==> config.mk <==
export PLATFORM = asap7
export DESIGN_NAME = snake_head_stepper
export DESIGN_NICKNAME = d
export VERILOG_FILES = /design/src/rtl/snake_pkg.sv /design/src/rtl/snake_step_timer.sv /design/src/rtl/snake_head_stepper.sv
export SDC_FILE = /design/constraint.sdc
export NUM_CORES = 1
export LEC_CHECK = 0
export BUFFER_PORTS_ARGS = -buffer_cell BUFx2_ASAP7_75t_R
export CORE_ASPECT_RATIO = 0.75
export CORE_MARGIN = 0.5
export CORE_UTILIZATION = 30
export CORNER = TC
export DETAILED_ROUTE_END_ITERATION = 8
export GPL_TIMING_DRIVEN = 0
export HOLD_SLACK_MARGIN = 5.0
export SLEW_MARGIN = 20
export SYNTH_ARGS = -nofsm -noshare
export SYNTH_HDL_FRONTEND = slang
export SYNTH_SLANG_ARGS = --single-unit
export TNS_END_PERCENT = 5
==> constraint.sdc <==
# times in ps, capacitances in fF
create_clock -name clk -period 400 [get_ports clk]
set_clock_uncertainty 20 [all_clocks]
set_input_delay 20 -clock clk [delete_from_list [all_inputs] [get_ports clk]]
set_output_delay 20 -clock clk [all_outputs]
set_load 1 [all_outputs]
==> src/rtl/snake_pkg.sv <==
// Shared definitions for the snake head stepper: direction codes, FSM state
// encoding and default grid dimensions.
package snake_pkg;

  typedef enum logic [1:0] {
    DIR_UP    = 2'b00,
    DIR_LEFT  = 2'b01,
    DIR_RIGHT = 2'b10,
    DIR_DOWN  = 2'b11
  } dir_e;

  typedef enum logic [1:0] {
    ST_IDLE  = 2'b00,
    ST_RUN   = 2'b01,
    ST_PAUSE = 2'b10,
    ST_DEAD  = 2'b11
  } state_e;

  localparam int DEF_GRID_W = 40;
  localparam int DEF_GRID_H = 30;

endpackage

==> src/rtl/snake_step_timer.sv <==
// Free-running step timer: counts enabled cycles and flags the terminal
// count with tick, wrapping to zero on that cycle.
module snake_step_timer #(
  parameter int STEP_CYCLES = 12500000,
  parameter int CNT_W       = 24
) (
  input  logic clk,
  input  logic rst,
  input  logic enable,
  input  logic clear,
  output logic tick
);

  logic [CNT_W-1:0] cnt_q;
  logic [CNT_W-1:0] cnt_d;

  assign tick = enable && (cnt_q == CNT_W'(STEP_CYCLES - 1));

  always_comb begin
    cnt_d = cnt_q;
    if (clear) begin
      cnt_d = '0;
    end else if (tick) begin
      cnt_d = '0;
    end else if (enable) begin
      cnt_d = cnt_q + 1'b1;
    end
  end

  always_ff @(posedge clk or negedge rst) begin
    if (!rst) begin
      cnt_q <= '0;
    end else begin
      cnt_q <= cnt_d;
    end
  end

endmodule

==> src/rtl/snake_head_stepper.sv <==
// Snake head stepper: advances the head one cell per timer tick in the given
// direction and kills the snake at the walls. Build with SNAKE_WALL_WRAP_EN
// defined to wrap at the edges instead.
module snake_head_stepper
  import snake_pkg::*;
#(
  parameter int GRID_W      = DEF_GRID_W,
  parameter int GRID_H      = DEF_GRID_H,
  parameter int X_W         = 6,
  parameter int Y_W         = 5,
  parameter int STEP_CYCLES = 12500000,
  parameter int CNT_W       = 24,
  parameter int START_X     = 20,
  parameter int START_Y     = 15
) (
  input  logic           clk,
  input  logic           rst,
  input  logic           start,
  input  logic           pause,
  input  logic [1:0]     direction,
  output logic [X_W-1:0] head_x,
  output logic [Y_W-1:0] head_y,
  output logic           step_valid,
  output logic [1:0]     step_dir,
  output logic           running,
  output logic           dead
);

  state_e         state_q, state_d;
  logic [X_W-1:0] head_x_q, head_x_d;
  logic [Y_W-1:0] head_y_q, head_y_d;
  logic           step_valid_q, step_valid_d;
  logic [1:0]     step_dir_q, step_dir_d;

  logic           tick;
  logic           load;
  logic           legal;
  logic [X_W-1:0] next_x;
  logic [Y_W-1:0] next_y;

  // A start pulse only (re)launches the game from IDLE or DEAD.
  assign load = start && ((state_q == ST_IDLE) || (state_q == ST_DEAD));

  snake_step_timer #(
    .STEP_CYCLES (STEP_CYCLES),
    .CNT_W       (CNT_W)
  ) u_timer (
    .clk    (clk),
    .rst    (rst),
    .enable (state_q == ST_RUN),
    .clear  (load),
    .tick   (tick)
  );

  // Edge tests come first so the decrement/increment never under- or overflows.
  always_comb begin
    next_x = head_x_q;
    next_y = head_y_q;
    legal  = 1'b1;
    case (dir_e'(direction))
      DIR_UP: begin
        if (head_y_q == '0) begin
`ifdef SNAKE_WALL_WRAP_EN
          next_y = Y_W'(GRID_H - 1);
`else
          legal  = 1'b0;
`endif
        end else begin
          next_y = head_y_q - 1'b1;
        end
      end
      DIR_DOWN: begin
        if (head_y_q == Y_W'(GRID_H - 1)) begin
`ifdef SNAKE_WALL_WRAP_EN
          next_y = '0;
`else
          legal  = 1'b0;
`endif
        end else begin
          next_y = head_y_q + 1'b1;
        end
      end
      DIR_LEFT: begin
        if (head_x_q == '0) begin
`ifdef SNAKE_WALL_WRAP_EN
          next_x = X_W'(GRID_W - 1);
`else
          legal  = 1'b0;
`endif
        end else begin
          next_x = head_x_q - 1'b1;
        end
      end
      DIR_RIGHT: begin
        if (head_x_q == X_W'(GRID_W - 1)) begin
`ifdef SNAKE_WALL_WRAP_EN
          next_x = '0;
`else
          legal  = 1'b0;
`endif
        end else begin
          next_x = head_x_q + 1'b1;
        end
      end
    endcase
  end

  always_comb begin
    head_x_d     = head_x_q;
    head_y_d     = head_y_q;
    step_dir_d   = step_dir_q;
    step_valid_d = 1'b0;
    if (load) begin
      head_x_d = X_W'(START_X);
      head_y_d = Y_W'(START_Y);
    end else if (tick && legal) begin
      head_x_d     = next_x;
      head_y_d     = next_y;
      step_dir_d   = direction;
      step_valid_d = 1'b1;
    end
  end

  always_comb begin
    state_d = state_q;
    case (state_q)
      ST_IDLE:  if (start) state_d = ST_RUN;
      ST_RUN: begin
        if (tick && !legal) begin
          state_d = ST_DEAD;
        end else if (pause) begin
          state_d = ST_PAUSE;
        end
      end
      ST_PAUSE: if (!pause) state_d = ST_RUN;
      ST_DEAD:  if (start) state_d = ST_RUN;
    endcase
  end

  always_ff @(posedge clk or negedge rst) begin
    if (!rst) begin
      state_q      <= ST_IDLE;
      head_x_q     <= X_W'(START_X);
      head_y_q     <= Y_W'(START_Y);
      step_valid_q <= 1'b0;
      step_dir_q   <= 2'b11;
    end else begin
      state_q      <= state_d;
      head_x_q     <= head_x_d;
      head_y_q     <= head_y_d;
      step_valid_q <= step_valid_d;
      step_dir_q   <= step_dir_d;
    end
  end

  always_comb begin
    running    = (state_q == ST_RUN);
    dead       = (state_q == ST_DEAD);
    head_x     = head_x_q;
    head_y     = head_y_q;
    step_valid = step_valid_q;
    step_dir   = step_dir_q;
  end

endmodule

==> results of run 1 <==
[synthesized netlist by cell type, drive strengths merged]
library cell and instances:
AOI22 3, OR4 12, FA 3, OR2 4
AOI21 2, INV 36, NOR3 6, XOR2 9
NAND3 3, MAJ 1, OR5 11, TIEHI 1
AOI211 1, OA211 7, BUF 11, AND4 5
AOI221 1, NOR2 9, OR3 26, AO32 1
AO31 1, AND2 16, OA21 12, NAND2 12
AO21 27, DFFASRHQN 40, AND5 3, AND3 10
XNOR2 2, AO22 1, OAI21 8
[power groups by stage]
stage | clock network, mW | logic, mW | registers, mW
after floorplan | 0 | 0.107 | 0.107
after global placement | 0 | 0.127 | 0.108
after detailed placement | 0 | 0.128 | 0.108
after CTS | 0.0793 | 0.132 | 0.106
after global routing | 0.0818 | 0.140 | 0.107
final | 0.0771 | 0.132 | 0.106
[metal layers]
layer  vias to the layer above  share of wire
M7                           -              0
M6                           0              0
M5                           0          0.022
M4                          24          0.072
M3                         138           0.44
M2                        1693           0.47
M1                        1116              -
[through the flow]
| stage | worst slack, ps | area [um2] | cells | hold slack, ps | power, mW |
|---|---|---|---|---|---|
| 4_1_cts | 48.8 | 45.7 | 435 | 8.01 | 0.318 |
| 3_3_place_gp | 46.3 | 43.9 | 415 | 28.5 | 0.235 |
| 2_1_floorplan | 66.1 | 40.4 | 323 | -26.7 | 0.213 |
| 5_1_grt | 38.3 | 45.7 | 435 | 9.44 | 0.328 |
| 3_5_place_dp | 46.6 | 43.9 | 415 | 29.1 | 0.236 |
| 6_report | 47.0 | 45.7 | 435 | 10.6 | 0.315 |
[worst max-delay path, cell delays in order, from the launching register on]
cell and delay [ps]:
DFFASRHQNx1 79, OR4x1 42, BUFx2 31, OR3x1 38
OR3x1 50, OR3x1 43, AOI21x1 13, BUFx2 19
[layout by cell type (no fill, tap or decap), drive strengths merged, types with 8 or more instances in the layout]
cell type,netlist,layout
OA21,12,12
NAND2,12,12
AND2,16,16
XOR2,9,9
AO21,27,27
INV,36,38
TIEHI,1,40
OAI21,8,8
OR3,26,26
AND3,10,10
DFFASRHQN,40,40
OR4,12,12
BUF,11,49
OR5,11,11
NOR2,9,9
[registers in the layout, indices dropped and copies added, names as in the netlist]
name and count:
head_y 5, head_x 6, step_dir 2, step_valid 1
state_q 2, u_timer.cnt_q 24
[layout make-up]
| type | instances | share of cell area |
|---|---|---|
| multi-input combinational | 196 | 0.459 |
| sequential | 40 | 0.332 |
| timing repair buffer | 32 | 0.0511 |
| tap | 72 | 0.0460 |
| tie | 40 | 0.0383 |
| inverter | 36 | 0.0345 |
| buffer | 11 | 0.0201 |
| clock buffer | 6 | 0.0156 |
| clock inverter | 2 | 0.00351 |
[how the worst max path moves through the flow]
stage	startpoint	endpoint	slack [ps]
after global placement	u_timer.cnt_q[5]	u_timer.cnt_q[21]	46
final	u_timer.cnt_q[10]	state_q[1]	47
after global routing	u_timer.cnt_q[1]	state_q[1]	38
after CTS	u_timer.cnt_q[1]	state_q[1]	49
after detailed placement	u_timer.cnt_q[5]	u_timer.cnt_q[21]	47
after floorplan	u_timer.cnt_q[5]	u_timer.cnt_q[21]	66
[cell families after synthesis]
kind of cell / count (synthesis)
AO/OA/AOI/OAI: 64
flip-flops: 40
other: 1
AND/OR/NAND/NOR: 117
adder cells (fa/ha/maj): 4
buffers and inverters: 47
XOR/XNOR: 11
==> results.txt, run 1 <==
syn_area_per_cell: 0.136 um2
Die H: 10.8 um
Seq/Total Area, Yosys: 0.392
Internal: 0.182 mW
Setup Viol. Count Final: 0
Buffers on Ports: 20
TNS Setup: 0 ps
M2 WL: 363 um
first-pass GRT wire length: 1250 um
status: complete, no violations
Hold Vio Cnt, Final: 0
XOR/XNOR share of the synthesized area: 0.0456
M2 GRT Util: 0.173
final WL: 779 um
CP startpoint kind: flip-flop
Clock Path Buffers: 2
Synth Register Bits: 40
CTS resizes: 0
Hold Startpoint: direction[1]
grt M4 use: 0.0155
RSZ-0062 raised after global routing: no
max cap viols: 0
Syn Std Cell Area: 38.7 um2
CTS sink count: 40
Global Route M3 Usage: 0.109
r2r endpoint: state_q[1]
vias in the first global route: 2631
filler instances: 607
switching fraction of total power: 0.424
row cnt: 36
pwr/cell area: 6910 nW/um2
CORE AREA: 127 um2
Worst Hold End: step_dir[1]
f_max: 2830 MHz
Ports: 22
headroom to the max-slew limit: 0.544
data arrival time of the worst path: 374 ps
crit share post-route: 0.882
busiest layer in global routing: M2
CTS Buf Count: 5
DR WL M4: 56 um
Critical Path Sink Type: flip-flop
P_sw: 0.134 mW
Combinational Power Share: 0.420
H-tree Lvls: 2
cts hold-fix bufs: 12
overall routing resource usage: 0.0634
CTS tree: done
synth warn: 1
drt first pass iters: 4
synth top area cells: DFFASRHQNx1, AO21x1, OR3x1
simple logic cell fraction of the synthesized area: 0.299
clock network fraction of design power: 0.244
Synth area leader: DFFASRHQNx1
Vias/cell: 6.83
Worst-path clk slew: 24 ps
fin. max-slew vios: 0
worst slew pin tran: 146 ps
total number of vias: 2971
P&R area growth vs syn: 18.1%
WHS Path Cells: 3
worst skew pair latency: 57 ps
fraction of the mapped netlist area in adder cells: 0.0192
CP Class: flip-flop to flip-flop
Compound-Gate Fraction of Synth Area: 0.178
die area: 153 um2
r2r startpoint: u_timer.cnt_q[10]
critical path fanouts, max: 8
worst reg-to-reg setup slack: 47 ps
Synth top area share: 0.392
DR iter-0 viols: 63
sequential fraction of design power: 0.336
Hold Path Class: input port to flip-flop
worst-case reg-to-reg path depth: 7
Initial Util: 0.304
DRC: 0
final core occ: 0.360
Worst VDD drop: 1950 uV
CTS root buf: BUFx4
multi-input logic area: 21.0 um2
critical path required time: 421 ps
hpwl dp: 560 um
WL/cell: 1.79 um
Layout Nets: 371
ratio of cells with drive above 1 in the final layout: 0.292
Antenna Cells: 0
GP Congestion: 0.539
Post-CTS Setup Inserts: 0
M3 WL: 342 um
Post-Syn Instances: 284
Yosys cell types: 35
largest net degree at the start of global routing: 33
Die W: 14.1 um
final worst path period need: 353 ps
antenna-violating nets left: 0
main combinational cell family by area after synthesis: simple AND/OR/NAND/NOR gates
total grt overflow: 0
Leak: 34.1 nW
Seq. cell area: 15.2 um2
No activity file was read; power rests on OpenSTA's default activity.
==> run 2, diff against run 1 <==
--- a/config.mk
+++ b/config.mk
@@ -5,7 +5,7 @@
 export SDC_FILE = /design/constraint.sdc
 export NUM_CORES = 1
 export LEC_CHECK = 0
-export BUFFER_PORTS_ARGS = -buffer_cell BUFx2_ASAP7_75t_R
+export BUFFER_PORTS_ARGS = -buffer_cell BUFx3_ASAP7_75t_R
 export CORE_ASPECT_RATIO = 0.75
 export CORE_MARGIN = 0.5
 export CORE_UTILIZATION = 30
==> results.txt, run 2 (synthesized netlist as in run 1, its figures left out) <==
GP Congestion: 0.548 (was 0.539)
Largest register FFs: 24 (unchanged)
H-tree Lvls: 2 (unchanged)
Hold Path Class: input port to async pin (was input port to flip-flop)
Buffers on Ports: 20 (unchanged)
CP max stage delay: 79 ps (about the same)
CORE AREA: 127 um2 (unchanged)
crit path cell chain: OR4x1 > BUFx2 > OR3x1 > OR3x1 > OR3x1 > AOI21x1 > BUFx2 (unchanged)
headroom to the max-slew limit: 0.383 (was 0.544)
Combinational Power Share: 0.421 (was 0.420)
total grt overflow: 0 (unchanged)
Crit path max-delay family: simple AND/OR/NAND/NOR gates (unchanged)
final worst path period need: 354 ps (was 353 ps)
DR WL M4: 55 um (was 56 um)
WL/cell: 1.75 um (was 1.79 um)
Vias/cell: 6.71 (was 6.83)
die area: 153 um2 (unchanged)
total number of vias: 2897 (was 2971)
CTS root buf: BUFx4 (unchanged)
Leak: 35.0 nW (was 34.1 nW)
Finished Layout Cells: 432 (was 435)
critical path required time: 421 ps (about the same)
P&R area growth vs syn: 18.3% (was 18.1%)
Hold Vio Cnt, Final: 0 (unchanged)
number of buffers and inverters on the critical path: 2 (unchanged)
CTS Buf Count: 5 (unchanged)
worst reg-to-reg setup slack: 46 ps (was 47 ps)
ratio of cells with drive above 1 in the final layout: 0.286 (was 0.292)
CP startpoint kind: flip-flop (unchanged)
Initial Util: 0.304 (unchanged)
Critical Path Sink Type: flip-flop (unchanged)
worst skew pair latency: 58 ps (was 57 ps)
Largest Register: u_timer.cnt_q (unchanged)
antenna-violating nets left: 0 (unchanged)
switching fraction of total power: 0.422 (was 0.424)
Post-CTS Setup Inserts: 0 (unchanged)
RSZ-0062 raised after global routing: no (unchanged)
P_sw: 0.134 mW (about the same)
hpwl dp: 552 um (was 560 um)
crit share post-route: 0.884 (was 0.882)
overall routing resource usage: 0.0622 (was 0.0634)
fin. max-slew vios: 0 (unchanged)
data arrival time of the worst path: 375 ps (was 374 ps)
Ports: 22 (unchanged)
M2 WL: 345 um (was 363 um)
row cnt: 36 (unchanged)
Setup Viol. Count Final: 0 (unchanged)
most frequent cells in the layout: DFFASRHQNx1, TIEHIx1, INVx1 (was DFFASRHQNx1, TIEHIx1, BUFx2)
DP Cell Count: 415 (unchanged)
CTS sink count: 40 (unchanged)
first-pass GRT wire length: 1220 um (was 1250 um)
Die W: 14.1 um (unchanged)
Layout Nets: 368 (was 371)
TNS Setup: 0 ps (unchanged)
sequential fraction of design power: 0.335 (was 0.336)
max cap viols: 0 (unchanged)
CP Class: flip-flop to flip-flop (unchanged)
final WL: 758 um (was 779 um)
f_max: 2830 MHz (about the same)
CTS tree: done (unchanged)
Antenna Cells: 0 (unchanged)
DR iter-0 viols: 58 (was 63)
status: complete, no violations (unchanged)
critical path fanouts, max: 8 (unchanged)
Worst VDD drop: 1770 uV (was 1950 uV)
Die H: 10.8 um (unchanged)
M3 WL: 336 um (was 342 um)
Most common cell on crit path: OR3x1 (unchanged)
Internal: 0.183 mW (was 0.182 mW)
Clock Path Buffers: 2 (unchanged)
Worst-path clk slew: 25 ps (was 24 ps)
vias in the first global route: 2524 (was 2631)
DRC: 0 (unchanged)
worst slew pin tran: 197 ps (was 146 ps)
largest net degree at the start of global routing: 41 (was 33)
clock network fraction of design power: 0.244 (about the same)
pwr/cell area: 6920 nW/um2 (was 6910 nW/um2)
drt first pass iters: 3 (was 4)
critical path's slowest cell: DFFASRHQNx1 (unchanged)
## run 2: cell count changes in the layout (fill, tap and decap cells not counted)
cell,change
BUFx2,-23
BUFx3,+20
## run 2: worst register-to-register path, stage by stage, from the launching register on
cell and delay (ps):
DFFASRHQNx1 79, OR4x1 42, BUFx2 30, OR3x1 40, OR3x1 50, OR3x1 43, AOI21x1 13, BUFx2 19
## run 2: area by class of cell
class	count	area (um2)
fillers	624	81.3
clock inverters	2	0.160
repair buffers	29	2.41
tie cells	40	1.75
flip-flops and latches	40	15.2
well taps	72	2.10
clock buffers	6	0.714
inverters	36	1.57
multi-input cells	196	21.0
plain buffers	11	0.919
## run 2: path summary, 6_finish.rpt
kind,startpoint,to,depth (start not counted)
max,u_timer.cnt_q[10],state_q[1],7
min,rst,u_timer.cnt_q[22],3
max reg2reg,u_timer.cnt_q[10],state_q[1],7
min reg2reg,u_timer.cnt_q[21],u_timer.cnt_q[21],1
max in group asynchronous,rst,step_dir[1],3
min in group clk,direction[1],step_dir[1],3
## run 2: power by group through the flow
stage	clock network, mW	logic [mW]	registers, mW
floorplan	0	0.107	0.107
global placement	0	0.129	0.108
detailed placement	0	0.130	0.108
CTS	0.0789	0.133	0.106
global route	0.0825	0.140	0.107
finish	0.0771	0.133	0.106
## run 2: stage by stage
stage	hold slack, ps	utilization	worst slack (ps)	cell area (um2)	power, mW
after floorplan	-26.7	-	66.1	40.4	0.213
after global placement	24.0	0.348	47.3	44.2	0.237
after detailed placement	24.0	0.348	46.9	44.2	0.238
after CTS	7.72	0.360	47.6	45.8	0.318
after global routing	7.64	0.360	38.2	45.8	0.330
final	5.07	0.360	46.4	45.8	0.316
## run 2: timing repair
| item | 4_1_cts | 5_1_grt |
|---|---|---|
| resized for setup | 0 | 0 |
| endpoints found under the hold margin | 50 | 0 |
| endpoints found under the setup margin | 0 | 0 |
| hold buffers | 9 | 0 |
## run 2: per-layer routing
metal  vias up  GRT usage  part of all wire
M2        1603      0.170              0.46
M7           -          0                 0
M6           0          0                 0
M4          27     0.0168             0.073
M3         157      0.104              0.44
M1        1110          -                 -
M5           0     0.0178             0.026
